## src/rtl/crossbar_seq.sv

```systemverilog
// Command sequencer in front of crossbar_top: turns FORM/WRITE/MAC commands into timed line patterns and strobes.
// Optional feature macro: CROSSBAR_SEQ_FORM_LOCK_EN (rejects WRITEs to cells that were never formed).
module crossbar_seq #(
    parameter int SETUP_CYC = 2,
    parameter int FORM_CYC  = 20,
    parameter int WRITE_CYC = 10,
    parameter int MAC_CYC   = 4,
    parameter int HOLD_CYC  = 2,
    parameter int CNT_W     = 8
) (
    input  logic       clk,
    input  logic       rst,
    input  logic       cmd_valid,
    output logic       cmd_ready,
    input  logic [1:0] cmd_op,
    input  logic [2:0] cmd_row,
    input  logic [2:0] cmd_col,
    input  logic       cmd_data,
    input  logic [7:0] cmd_x,
    output logic [7:0] bitline,
    output logic [7:0] wordline,
    output logic [7:0] selectline,
    output logic       wenable,
    output logic       form,
    output logic       mac,
    output logic       busy,
    output logic       done,
    output logic       err
);

    localparam logic [2:0] ST_IDLE  = 3'd0;
    localparam logic [2:0] ST_SETUP = 3'd1;
    localparam logic [2:0] ST_PULSE = 3'd2;
    localparam logic [2:0] ST_HOLD  = 3'd3;
    localparam logic [2:0] ST_DONE  = 3'd4;

    localparam logic [1:0] OP_NOP   = 2'b00;
    localparam logic [1:0] OP_FORM  = 2'b01;
    localparam logic [1:0] OP_WRITE = 2'b10;
    localparam logic [1:0] OP_MAC   = 2'b11;

    // Timer reload is N-1; a zero-length phase still lasts one cycle.
    function automatic logic [CNT_W-1:0] ld_val(input int n);
        return (n <= 1) ? '0 : CNT_W'(n - 1);
    endfunction

    localparam logic [CNT_W-1:0] SETUP_LD = ld_val(SETUP_CYC);
    localparam logic [CNT_W-1:0] FORM_LD  = ld_val(FORM_CYC);
    localparam logic [CNT_W-1:0] WRITE_LD = ld_val(WRITE_CYC);
    localparam logic [CNT_W-1:0] MAC_LD   = ld_val(MAC_CYC);
    localparam logic [CNT_W-1:0] HOLD_LD  = ld_val(HOLD_CYC);

    logic [2:0]       state_q, state_d;
    logic [CNT_W-1:0] timer_q, timer_d;
    logic [1:0]       op_q, op_d;
    logic [7:0]       wl_q, wl_d, bl_q, bl_d, sl_q, sl_d;
    logic             wen_q, wen_d, form_q, form_d, mac_q, mac_d;
    logic             busy_q, busy_d, done_q, done_d, err_q, err_d;
    logic             accept, write_locked;

    assign cmd_ready = (state_q == ST_IDLE) && !rst;
    assign accept    = cmd_valid && cmd_ready;

`ifdef CROSSBAR_SEQ_FORM_LOCK_EN
    logic [63:0] formed_q, formed_d;
    logic [2:0]  row_q, row_d, col_q, col_d;

    assign write_locked = (cmd_op == OP_WRITE) && !formed_q[{cmd_row, cmd_col}];

    always_comb begin
        row_d    = accept ? cmd_row : row_q;
        col_d    = accept ? cmd_col : col_q;
        formed_d = formed_q;
        if (state_q == ST_HOLD && state_d == ST_DONE && op_q == OP_FORM)
            formed_d[{row_q, col_q}] = 1'b1;
    end

    always_ff @(posedge clk or posedge rst) begin
        if (rst) begin
            formed_q <= '0;
            row_q    <= '0;
            col_q    <= '0;
        end else begin
            formed_q <= formed_d;
            row_q    <= row_d;
            col_q    <= col_d;
        end
    end
`else
    assign write_locked = 1'b0;
`endif

    always_comb begin
        state_d = state_q;
        timer_d = timer_q;
        op_d    = op_q;
        wl_d    = wl_q;
        bl_d    = bl_q;
        sl_d    = sl_q;
        err_d   = 1'b0;
        case (state_q)
            ST_IDLE: begin
                if (accept) begin
                    op_d = cmd_op;
                    if (cmd_op == OP_NOP) begin
                        state_d = ST_DONE;
                        timer_d = '0;
                    end else if (write_locked) begin
                        state_d = ST_DONE;
                        timer_d = '0;
                        err_d   = 1'b1;
                    end else begin
                        state_d = ST_SETUP;
                        timer_d = SETUP_LD;
                        wl_d    = (cmd_op == OP_MAC) ? 8'hFF : (8'b1 << cmd_row);
                        bl_d    = '0;
                        sl_d    = '0;
                        if (cmd_op == OP_MAC)
                            bl_d = cmd_x;
                        else if (cmd_op == OP_WRITE && !cmd_data)
                            sl_d = 8'b1 << cmd_col;
                        else
                            bl_d = 8'b1 << cmd_col;
                    end
                end
            end
            ST_SETUP: begin
                if (timer_q == '0) begin
                    state_d = ST_PULSE;
                    case (op_q)
                        OP_FORM:  timer_d = FORM_LD;
                        OP_WRITE: timer_d = WRITE_LD;
                        default:  timer_d = MAC_LD;
                    endcase
                end else begin
                    timer_d = timer_q - 1'b1;
                end
            end
            ST_PULSE: begin
                if (timer_q == '0) begin
                    state_d = ST_HOLD;
                    timer_d = HOLD_LD;
                end else begin
                    timer_d = timer_q - 1'b1;
                end
            end
            ST_HOLD: begin
                if (timer_q == '0) begin
                    state_d = ST_DONE;
                    wl_d    = '0;
                    bl_d    = '0;
                    sl_d    = '0;
                end else begin
                    timer_d = timer_q - 1'b1;
                end
            end
            ST_DONE: begin
                state_d = ST_IDLE;
                timer_d = '0;
            end
            default: begin
                state_d = ST_IDLE;
                timer_d = '0;
                wl_d    = '0;
                bl_d    = '0;
                sl_d    = '0;
            end
        endcase

        // Outputs are decoded from the next state so they line up with it after the edge.
        form_d = (state_d == ST_PULSE) && (op_d == OP_FORM);
        wen_d  = (state_d == ST_PULSE) && (op_d == OP_WRITE);
        mac_d  = (state_d == ST_PULSE) && (op_d == OP_MAC);
        busy_d = (state_d != ST_IDLE);
        done_d = (state_d == ST_DONE);
    end

    always_ff @(posedge clk or posedge rst) begin
        if (rst) begin
            state_q <= ST_IDLE;
            timer_q <= '0;
            op_q    <= OP_NOP;
            wl_q    <= '0;
            bl_q    <= '0;
            sl_q    <= '0;
            wen_q   <= 1'b0;
            form_q  <= 1'b0;
            mac_q   <= 1'b0;
            busy_q  <= 1'b0;
            done_q  <= 1'b0;
            err_q   <= 1'b0;
        end else begin
            state_q <= state_d;
            timer_q <= timer_d;
            op_q    <= op_d;
            wl_q    <= wl_d;
            bl_q    <= bl_d;
            sl_q    <= sl_d;
            wen_q   <= wen_d;
            form_q  <= form_d;
            mac_q   <= mac_d;
            busy_q  <= busy_d;
            done_q  <= done_d;
            err_q   <= err_d;
        end
    end

    assign wordline   = wl_q;
    assign bitline    = bl_q;
    assign selectline = sl_q;
    assign wenable    = wen_q;
    assign form       = form_q;
    assign mac        = mac_q;
    assign busy       = busy_q;
    assign done       = done_q;
    assign err        = err_q;

endmodule

```

## config.mk

```make
export PLATFORM = ihp-sg13g2
export DESIGN_NAME = crossbar_seq
export DESIGN_NICKNAME = d
export VERILOG_FILES = /design/src/rtl/crossbar_seq.sv
export SDC_FILE = /design/constraint.sdc
export NUM_CORES = 1
export LEC_CHECK = 0
export ABC_AREA = 1
export BUFFER_PORTS_ARGS = -buffer_cell sg13g2_buf_2
export CORE_MARGIN = 20
export CORE_UTILIZATION = 49
export CTS_BUF_LIST = sg13g2_buf_16
export DETAILED_ROUTE_END_ITERATION = 7
export GPL_ROUTABILITY_DRIVEN = 0
export PLACE_DENSITY_LB_ADDON = 0.3
export SYNTH_ARGS = -nofsm -noshare
export SYNTH_HDL_FRONTEND = slang
export SYNTH_SLANG_ARGS = --single-unit
```

## constraint.sdc

```tcl
create_clock -name clk -period 1.4 [get_ports clk]
set_clock_uncertainty 0.1 [all_clocks]
set_input_delay 0 -clock clk [delete_from_list [all_inputs] [get_ports clk]]
set_output_delay 0 -clock clk [all_outputs]
set_load 0.05 [all_outputs]
```

### Word level (Yosys, flattened, before mapping)

Cells that the tools add are included.

| word-level totals | value |
|---|---|
| flip-flop bits (word level) | 42 |
| input port bits | 20 |
| word-level logic and storage cells | 77 |

| operators by class | value |
|---|---|
| add/sub/neg operators | 1 |
| equality and inequality tests | 17 |
| shift-type cells | 2 |
| multiplexer cells | 30 |
| bitwise gates (word level) | 1 |
| reductions and logical operators | 15 |

Operators with widths:

| cell | count |
|---|---|
| $mux W8 | 16 |
| $pmux W8 S3 | 3 |
| $pmux W8 S4 | 1 |
| $shl A1 B3 Y8 const A | 2 |
| $mux W3 | 5 |
| $pmux W3 S4 | 1 |
| $eq A2 B2 Y1 const B | 5 |
| $pmux W5 S2 | 1 |
| $eq A3 B2 Y1 const B | 3 |
| $logic_not A8 Y1 | 1 |
| $ne A2 B2 Y1 const B | 4 |
| $sub A8 B1 Y8 const B | 1 |
| $eq A3 B3 Y1 const B | 2 |
| $logic_and A1 B1 Y1 | 6 |
| $eq A2 B1 Y1 const B | 2 |
| $mux W2 | 2 |
| $reduce_and A4 Y1 | 1 |
| $eq A3 B1 Y1 const B | 1 |
| $logic_not A3 Y1 | 1 |
| $reduce_bool A3 Y1 | 1 |
| $reduce_or A3 Y1 | 1 |
| $logic_not A1 Y1 | 2 |
| $logic_not A2 Y1 | 1 |
| $reduce_and A2 Y1 | 1 |
| other kinds (2) | 2 |

### Longest topological paths before layout

Gate-level depths: netlist (run 1).

| logic depth | value |
|---|---|
| depth after elaboration | 7 |
| mapped depth | 10 |

### Worst setup path after synthesis (run 1)

OpenSTA, ideal clock, no wires.

| path | value |
|---|---|
| kind | register to register |
| start point | register, netlist name done |
| end point | register sl_q[0] (netlist: selectline[0]) |
| library setup time | 129 ps |
| arrival | 1,147 ps |
| slack | 24 ps |
| stages on the path, launching flop included | 11 |
| path buffers | 3 |
| period minus slack after synthesis | 1,376 ps |
| path through | dfrbpq_1 > inv_1 > nand3_1 > buf_1 > nor3_2 > nand2_1 > nand3_1 > nand2_2 > buf_4 > buf_4 > o21ai_1 |

RTL lines:

| item | line | text |
|---|---|---|
| to (signal assigned) | 198 | `sl_q <= sl_d;` |
| to (decl) | 56 | `logic [7:0] wl_q, wl_d, bl_q, bl_d, sl_q, sl_d;` |

### Worst setup path after layout (run 1)

| path | value |
|---|---|
| start point | register timer_q[1] |
| end point | register form_q (netlist: form) |

| between the ends | value |
|---|---|
| word-level cells in the longest chain between the ends | 5 |

Ends and longest elaborated chain:

| item | line | text |
|---|---|---|
| from (decl) | 54 | `logic [CNT_W-1:0] timer_q, timer_d;` |
| from (signal assigned) | 194 | `timer_q <= timer_d;` |
| $logic_not A8 Y1 (*) | 128, 140, 148 |  |
| $mux W3, on equally long branches | 148, 128, 140 |  |
| $pmux W3 S4 (*) | 101 | `case (state_q)` |
| via state_d[1] | 53 | `logic [2:0] state_q, state_d;` |
| $eq A3 B2 Y1 (*) | 171 | `form_d = (state_d == ST_PULSE) && (op_d == OP_FORM);` |
| $logic_and A1 B1 Y1 (*) | 171 |  |
| via form_d | 57 | `logic wen_q, wen_d, form_q, form_d, mac_q, mac_d;` |
| to (signal assigned) | 200 | `form_q <= form_d;` |
| to (decl) | 57 |  |

Mark *: on every way through the listed nets, which the timed path passes. The rest lies on a longest branch.
A chain may end at the register's enable or synchronous reset.

==> results of run 1 <==
-- Yosys cell counts --
master / n
a21oi_1: 6
nand2_2: 3
nor2_1: 14
tielo: 1
buf_4: 3
nand3_1: 13
a22oi_1: 11
nor2_2: 2
o21ai_1: 36
nor3_2: 2
nand2b_1: 10
xnor2_1: 2
nor4_1: 1
nand4_1: 1
a21o_1: 4
nor3_1: 14
and3_1: 1
buf_1: 7
inv_1: 32
nor2b_1: 4
dfrbpq_1: 41
nand2_1: 57
nand3b_1: 1
-- area by class of cell --
cell class | count | area [um^2]
clock buffer | 9 | 408
timing repair buffer | 92 | 873
fill | 359 | 2230
multi-input combinational | 182 | 1630
clock inverter | 7 | 38.1
sequential | 41 | 2010
inverter | 32 | 187
tie | 1 | 7.26
-- cell usage in the layout, fill, tap and decap left out, types with 5 or more instances in the layout --
cell type       n
a21oi_1         6
a22oi_1        11
buf_1          25
buf_16          9
buf_2          57
dfrbpq_1       38
dlygate4sd3_1   6
inv_1          34
nand2_1        55
nand2_2         5
nand2b_1       10
nand3_1        13
nor2_1         11
nor2_2          5
nor3_1         14
o21ai_1        36
-- layer usage --
layer	vias up	wire length [um]	GRT usage
Metal5	-	2	0
Metal4	3	265	0
Metal3	59	3600	0.114
Metal2	910	4040	0.158
Metal1	1098	-	-
-- state kept, by name, summed over array words and instances, names as in the netlist, 2 cells and up --
| register | cells |
|---|---|
| op_q | 2 |
| timer_q | 8 |
| bitline | 8 |
| wordline | 8 |
| state_q | 2 |
| selectline | 8 |
-- worst max-delay path, delay by kind of cell (launching register included) --
family	cells	cell delay [ns]
buffers and inverters	1	0.12
AND/OR/NAND/NOR	7	0.84
flip-flops	1	0.18
-- logic make-up after synthesis --
family                    Yosys count  share of synthesized area
AOI/OAI and AO/OA                  57                      0.142
xor gates and xnor gates            2                    0.00747
buffers and inverters              42                     0.0691
DFF                                41                      0.517
other                               1                    0.00187
and+or+nand+nor                   123                      0.263
-- what timing repair did --
action	in CTS	in global routing
setup buffers	0	10
hold buffers	6	0
endpoints found under the hold margin	6	0
resized for setup	0	20
endpoints found under the setup margin	0	33
-- power breakdown --
group / internal (mW) / total [mW] / switching [mW]
Combinational: 0.680 / 1.95 / 1.27
Sequential: 2.19 / 2.34 / 0.149
Clock: 0.947 / 1.33 / 0.384
Total: 3.81 / 5.62 / 1.80
-- worst max-delay path by stage --
stage               startpoint       endpoint  cells past startpoint
floorplan                 done  selectline[0]                     10
global placement    timer_q[1]     timer_q[5]                      9
detailed placement  timer_q[1]     timer_q[1]                     10
CTS                 timer_q[1]     timer_q[1]                     10
global route        timer_q[1]           form                      8
finish              timer_q[1]           form                      8
==> flow_metrics.env, run 1 <==
export IMPL_outcome="finished clean"
export IMPL_ios=51
export IMPL_clk_latency_ns=0.16
export IMPL_final_nets=379
export IMPL_antenna_found_initial=0
export IMPL_fin_cells=364
export IMPL_cap_violations=0
export IMPL_startpoint_type="register"
export IMPL_synth_fp_nets=286
export IMPL_rows=22
export IMPL_routedWlPerCell_um=21.7
export IMPL_crit_path_cell_trace="nor2_2 > nand4_1 > buf_2 > nor3_2 > nand3_1 > nand3_1 > nand3_1 > nor2b_1"
export IMPL_n_antenna_cell=0
export IMPL_cp_end_kind="register"
export IMPL_vias_per_cell=5.69
export IMPL_wl_um=7900
export IMPL_timing_fmax_ghz=0.726
export IMPL_synth_avg_cell_area_um2=14.6
export IMPL_synth_top_area_cell="dfrbpq_1"
export IMPL_slowest_delay_ns=0.20
export IMPL_coreArea_mm2=0.00738
export IMPL_antenna_left=0
export IMPL_clock_sinks=41
export IMPL_fin_setup_tns_ns=0
export IMPL_crit_fanout=5
export IMPL_worstPathRequired_ns=1.33
export IMPL_die_w_um=129
export IMPL_r2r_setup_slack_ns=0.02
export IMPL_finalHoldViolations=0
export IMPL_via_count=2070
export IMPL_clk_transition_reported_paths_ns=0.02
export IMPL_r2r_cells=8
export IMPL_yosysWarnings=1
export IMPL_yosysTopAreaCellShare=0.517
export IMPL_root_buffer="buf_16"
export IMPL_p_per_area_mw_per_mm2=1090
export IMPL_htree_levels=3
export IMPL_p_leak_nw=176
export IMPL_setup_viol=0
export IMPL_taps=0
export IMPL_synthTopCellsByArea="dfrbpq_1 52%, nand2_1 11%, o21ai_1 8.4%, inv_1 4.5%, nor3_1 3.3%"
export IMPL_grt_pass1_wl_um=12100
export IMPL_r2r_end="form"
export IMPL_grt_usage=0.0668
export IMPL_layout_min_cycle_time_ns=1.38
export IMPL_crit_type="reg -> reg"
export IMPL_drv_fanout=0
export IMPL_finish_utilization=0.699
export IMPL_initial_core_util=0.526
export IMPL_synth_distinct_cells=23
export IMPL_die_area_mm2=0.0167
export IMPL_holdPathStages=4
export IMPL_die_h_um=129
export IMPL_pre_cts_ws_ns=0.0384
export IMPL_fin_area_mm2=0.00516
export IMPL_netlist_area_mm2=0.00389
export IMPL_tritoncts="done"
export IMPL_syn2layout_area_growth_pct=32.7
export IMPL_grt_max_degree=9
export IMPL_first_pass_iters=4
export IMPL_whs_ns=0.0303
export IMPL_yosysSeqAreaShare=0.517
export IMPL_cpMostUsedCell="nand3_1"
export IMPL_worstMarginPinSlew_ns=0.421
export IMPL_layout_setup_ws_ns=0.0231
export IMPL_min_to="bitline[6]"
export IMPL_drc=0
export IMPL_worst_ir_drop_vdd_mv=8.35
export IMPL_slew_headroom=0.832
export IMPL_dp_cells=332
export IMPL_slew_violations=0
export IMPL_crit_slowest_cell="nand3_1"
export IMPL_p_total_mw=5.62
export IMPL_post_dp_cell_area_mm2=0.00446
export IMPL_min_path_type="in -> reg"
export IMPL_arrival_ns=1.31
export IMPL_hold_start="cmd_x[6]"
export IMPL_grt_ovfl_total=0
export IMPL_fin_crit_sh=0.984
export IMPL_layout_drive_gt1_share=0.250
export IMPL_rsz0062_at_grt="yes"
export IMPL_cts_buffers_inserted=9
export IMPL_cts_buffer_depth=2
export IMPL_portBuffers=49
export IMPL_dp_hpwl_um=5930
export IMPL_dr_first_iter_drc_count=120
export IMPL_timing_rr_start="timer_q[1]"
export IMPL_ys_seq_elements=41
export IMPL_grt_pass1_vias=2098
export IMPL_syn_inst=266
Power figures use the tool's default switching activity.
==> run 2, diff against run 1 <==
CORE_UTILIZATION = 54   (was 49)
clock period = 1.55 ns   (was 1.4 ns; I/O delays follow)
==> run 2 against run 1 <==
  * Setup slack improved by 0.088 ns
  * Worst hold slack got worse by 0.019 ns
  * Critical path depth fell by 1
  * Clock power fell by 9.8%
  * First-iteration DRC count fell by 9.2%
  * Sequential share of layout area rose by 1.4 points
  * Routed wire length fell by 0.62%
  * Global-route usage rose by 0.33 points
  * Utilization rose by 4.2 points
  * Flip-flop and latch count did not move
  * Fmax fell by 4.3%
  * Register-to-register slack improved by 0.09 ns
  * Critical endpoint is now mac
==> flow_metrics.env, run 2 (synthesized netlist as in run 1, its figures left out) <==
export IMPL_coreArea_mm2=0.00671
export IMPL_n_antenna_cell=0
export IMPL_crit_buf_inv=0
export IMPL_p_leak_nw=145
export IMPL_ios=51
export IMPL_clock_sinks=41
export IMPL_p_switching_mw=1.59
export IMPL_min_path_type="in -> reg"
export IMPL_vias_per_cell=5.84
export IMPL_switching_share=0.322
export IMPL_taps=0
export IMPL_htree_levels=3
export IMPL_regArea_mm2=0.00201
export IMPL_setup_viol=0
export IMPL_portBuffers=49
export IMPL_drc=0
export IMPL_grt_pass1_wl_um=12000
export IMPL_cts_buffers_inserted=9
export IMPL_worstMarginPinSlew_ns=0.404
export IMPL_arrival_ns=1.37
export IMPL_rows=21
export IMPL_final_cell_mix="57 x nand2_1, 54 x buf_2, 41 x dfrbpq_1, 39 x inv_1, 36 x o21ai_1"
export IMPL_final_common_cell="nand2_1"
export IMPL_finalHoldViolations=0
export IMPL_finish_utilization=0.741
export IMPL_multi_input_area_mm2=0.00161
export IMPL_n_fill_cell=303
export IMPL_timing_rr_start="timer_q[1]"
export IMPL_via_count=2045
export IMPL_grt_max_degree=9
export IMPL_r2r_cells=7
export IMPL_die_area_mm2=0.0156
export IMPL_p_int_mw=3.34
export IMPL_cpMostUsedCell="nand3_1"
export IMPL_outcome="finished clean"
export IMPL_crit_type="reg -> reg"
export IMPL_cap_violations=0
export IMPL_cp_end_kind="register"
export IMPL_clk_latency_ns=0.16
export IMPL_p_clk_frac=0.244
export IMPL_antenna_left=0
export IMPL_hold_start="cmd_op[0]"
export IMPL_layout_drive_gt1_share=0.209
export IMPL_p_total_mw=4.93
export IMPL_seq_power_share=0.427
export IMPL_fin_cells=350
export IMPL_grt_ovfl_total=0
export IMPL_tritoncts="done"
export IMPL_die_w_um=125
export IMPL_p_per_area_mw_per_mm2=993
export IMPL_antenna_found_initial=0
export IMPL_die_h_um=125
export IMPL_worst_ir_drop_vdd_mv=12.5
export IMPL_drv_fanout=0
export IMPL_worstPathRequired_ns=1.49
export IMPL_fin_crit_sh=0.928
export IMPL_crit_slowest_cell="nand4_1"
export IMPL_rsz0062_at_grt="yes"
export IMPL_wl_um=7850
export IMPL_slew_violations=0
export IMPL_combPwrFrac=0.329
export IMPL_root_buffer="buf_16"
export IMPL_dp_hpwl_um=5880
export IMPL_path_delay_family="simple AND/OR/NAND/NOR gates"
export IMPL_slowest_delay_ns=0.21
export IMPL_timing_fmax_ghz=0.695
export IMPL_clk_transition_reported_paths_ns=0.02
export IMPL_routedWlPerCell_um=22.4
export IMPL_cts_buffer_depth=2
export IMPL_cp_startpoint="timer_q[1]"
export IMPL_layout_min_cycle_time_ns=1.44
export IMPL_slew_headroom=0.839
export IMPL_dp_cells=327
export IMPL_crit_path_cell_trace="nor2_2 > nand4_1 > nor3_2 > nand3_1 > nand3_1 > nand3_1 > nor2b_1"
export IMPL_initial_core_util=0.580
export IMPL_final_nets=365
export IMPL_cp_depth=7
export IMPL_pre_cts_ws_ns=0.0936
export IMPL_holdPathStages=3
export IMPL_grt_pass1_vias=1977
export IMPL_first_pass_iters=4
export IMPL_grt_usage=0.0701
export IMPL_layout_setup_ws_ns=0.111
export IMPL_startpoint_type="register"
export IMPL_crit_fanout=5
export IMPL_dr_first_iter_drc_count=109
export IMPL_syn2layout_area_growth_pct=27.8
## run 2: metrics by stage
stage | hold WS (ns) | TNS, ns | cell area (um^2)
6_report | 0.0114 | 0 | 4970
5_1_grt | 0.00310 | -0.00464 | 4970
4_1_cts | 0.000318 | 0 | 4940
3_5_place_dp | 0.143 | 0 | 4410
3_3_place_gp | 0.139 | 0 | 4410
2_1_floorplan | 0.0237 | 0 | 3890
## run 2: power groups by stage
stage	combinational (mW)	clock (mW)	sequential [mW]
after floorplan	0.746	0	2.49
after global placement	1.54	0	2.11
after detailed placement	1.57	0	2.11
after CTS	1.59	1.21	2.11
after global routing	1.76	1.26	2.13
final	1.62	1.20	2.11
## run 2: path summary, 6_finish.rpt
path / end / slack (ns)
max: mac / 0.11
min: op_q[0] / 0.01
max reg2reg: mac / 0.11
min reg2reg: selectline[3] / 0.19
max in group asynchronous: bitline[0] / 0.82
min in group asynchronous: mac / 0.13
## run 2: final cells by class
type | count | area share
inverters | 32 | 0.0351
clock inverters | 7 | 0.00767
multi-input cells | 182 | 0.323
repair buffers | 78 | 0.146
clock buffers | 9 | 0.0822
flip-flops and latches | 41 | 0.404
tie cells | 1 | 0.00146
## run 2: worst register-to-register path, delay by kind of cell, from the launching register on
family / cells / stage delay [ns]
and+or+nand+nor: 7 / 1.03
DFF: 1 / 0.19
## run 2: per-layer routing
layer / GRT usage / vias to the layer above / wire [um]
Metal1: - / 1071 / -
Metal3: 0.104 / 61 / 3280
Metal4: 0 / 0 / 354
Metal5: 0 / - / 0
Metal2: 0.187 / 913 / 4220
## run 2: what timing repair did
action,in CTS,in global routing
endpoints found under the setup margin,0,18
endpoints found under the hold margin,7,0
setup buffers,0,2
hold buffers,5,0
resized for setup,0,6
==> run 3, diff against run 2 <==
GPL_TIMING_DRIVEN = 0   (was default)
==> run 3 against run 2 <==
  * First-iteration DRC count rose by 36%
  * Clock power barely moved
  * Via count rose by 4.2%
  * Critical path depth rose by 5
  * Design area rose by 4.1%
  * Routed wire length rose by 11%
  * Fmax fell by 0.15%
  * Setup slack got worse by 0.0021 ns
  * Flip-flop and latch count did not move
  * Critical endpoint is now wordline[5]
  * Largest power group unchanged
==> flow_metrics.env, run 3 (synthesized netlist as in run 1, its figures left out) <==
export IMPL_tritoncts="done"
export IMPL_grt_max_degree=9
export IMPL_holdPathStages=3
export IMPL_coreArea_mm2=0.00671
export IMPL_arrival_ns=1.36
export IMPL_layout_drive_gt1_share=0.245
export IMPL_slew_headroom=0.854
export IMPL_antenna_found_initial=0
export IMPL_dr_first_iter_drc_count=148
export IMPL_crit_buf_inv=5
export IMPL_min_path_type="in -> reg"
export IMPL_taps=0
export IMPL_initial_core_util=0.580
export IMPL_dp_cells=329
export IMPL_die_area_mm2=0.0156
export IMPL_crit_path_cell_trace="nor2_2 > nand4_1 > buf_1 > nor3_2 > nand2_2 > nand2_2 > nand2_2 > buf_4 > buf_4 > buf_4 > buf_8 > o21ai_1"
export IMPL_cts_buffers_inserted=9
export IMPL_fin_cells=368
export IMPL_post_dp_cell_area_mm2=0.00443
export IMPL_p_total_mw=5.15
export IMPL_worstPathRequired_ns=1.47
export IMPL_grt_pass1_vias=2060
export IMPL_root_buffer="buf_16"
export IMPL_slowest_delay_ns=0.19
export IMPL_setup_viol=0
export IMPL_outcome="finished clean"
export IMPL_cp_depth=12
export IMPL_dp_hpwl_um=6320
export IMPL_cap_violations=0
export IMPL_p_leak_nw=133
export IMPL_grt_pass1_wl_um=13300
export IMPL_crit_slowest_cell="dfrbpq_2"
export IMPL_ios=51
export IMPL_final_nets=383
export IMPL_syn2layout_area_growth_pct=33.0
export IMPL_path_delay_family="simple AND/OR/NAND/NOR gates"
export IMPL_fin_crit_sh=0.930
export IMPL_via_count=2131
export IMPL_crit_type="reg -> reg"
export IMPL_slew_violations=0
export IMPL_pre_cts_ws_ns=-0.338
export IMPL_top_layer_used="Metal4"
export IMPL_startpoint_type="register"
export IMPL_die_h_um=125
export IMPL_clk_latency_ns=0.16
export IMPL_portBuffers=49
export IMPL_final_cell_mix="54 x nand2_1, 51 x buf_2, 38 x dfrbpq_1, 36 x o21ai_1, 35 x buf_1"
export IMPL_cts_buffer_depth=2
export IMPL_wl_metal2_um=4400
export IMPL_finalHoldViolations=0
export IMPL_cp_end_kind="register"
export IMPL_antenna_left=0
export IMPL_first_pass_iters=4
export IMPL_layout_setup_ws_ns=0.109
export IMPL_r2r_cells=12
export IMPL_worst_ir_drop_vdd_mv=8.41
export IMPL_htree_levels=3
export IMPL_fin_setup_tns_ns=0
export IMPL_drv_fanout=0
export IMPL_routedWlPerCell_um=23.6
export IMPL_clock_sinks=41
export IMPL_die_w_um=125
export IMPL_wl_um=8680
export IMPL_rows=21
export IMPL_timing_fmax_ghz=0.694
export IMPL_metal4_length_um=552
export IMPL_p_per_area_mw_per_mm2=996
export IMPL_dr_wl_metal3_um=3730
export IMPL_final_common_cell="nand2_1"
export IMPL_clk_transition_reported_paths_ns=0.02
export IMPL_vias_per_cell=5.79
export IMPL_n_antenna_cell=0
export IMPL_drc=0
export IMPL_crit_fanout=8
export IMPL_worstMarginPinSlew_ns=0.365
export IMPL_grt_ovfl_total=0
export IMPL_grt_usage=0.0770
export IMPL_layout_min_cycle_time_ns=1.44
export IMPL_fin_area_mm2=0.00517
==> run 3: cell count changes in the layout (fill, tap and decap cells not counted), moves of 3 or more <==
| cell | change |
|---|---|
| inv_1 | -6 |
| dfrbpq_1 | -3 |
| buf_4 | +4 |
| buf_2 | -3 |
| nand2_1 | -3 |
| dfrbpq_2 | +3 |
| inv_2 | +5 |
| buf_1 | +18 |
| nand2_2 | +3 |
==> run 3: path summary, 6_finish.rpt <==
path / start / to / slack (ns)
min in group asynchronous: rst / timer_q[4] / 0.15
worst max-delay path: timer_q[0] / wordline[5] / 0.11
worst min register to register: selectline[7] / selectline[7] / 0.18
worst max register to register: timer_q[0] / wordline[5] / 0.11
max in group asynchronous: rst / state_q[0] / 0.62
worst min-delay path: cmd_op[0] / op_q[0] / 0.007
==> run 3: metrics by stage <==
step	util	hold slack (ns)
6_report	0.771	0.00702
3_3_place_gp	0.646	0.134
5_1_grt	0.771	0.0155
4_1_cts	0.751	0.000259
2_1_floorplan	-	0.0237
3_5_place_dp	0.661	0.137
==> run 3: repair_timing <==
item,4_1_cts,5_1_grt
hold endpoints to repair,3,0
setup buffers,10,12
endpoints found under the setup margin,30,33
hold buffers,3,0
resized for setup,9,19
pin swaps,4,12
==> run 3: area by class of cell <==
class,count,area (um^2)
plain buffers,10,96.2
clock buffers,9,408
clock inverters,7,38.1
fillers,302,1540
inverters,32,189
multi-input cells,182,1630
flip-flops and latches,41,2010
tie cells,1,7.26
repair buffers,86,780
==> run 3: report_power, final <==
group / switching, mW / internal [mW] / total [mW]
clock: 0.348 / 0.856 / 1.20
combinational: 1.20 / 0.632 / 1.83
sequential: 0.138 / 1.97 / 2.11
==> run 3: routing by layer <==
metal | global-route usage | up-vias
Metal3 | 0.117 | 82
Metal4 | 0 | 0
Metal1 | - | 1103
Metal2 | 0.201 | 946
Metal5 | 0 | -
==> run 3: tightest hold or removal path, delay by kind of cell <==
kind,cells,cell delay (ns)
buffers and inverters,1,0.08
AOI/OAI and AO/OA,1,0.08
and+or+nand+nor,1,0.05
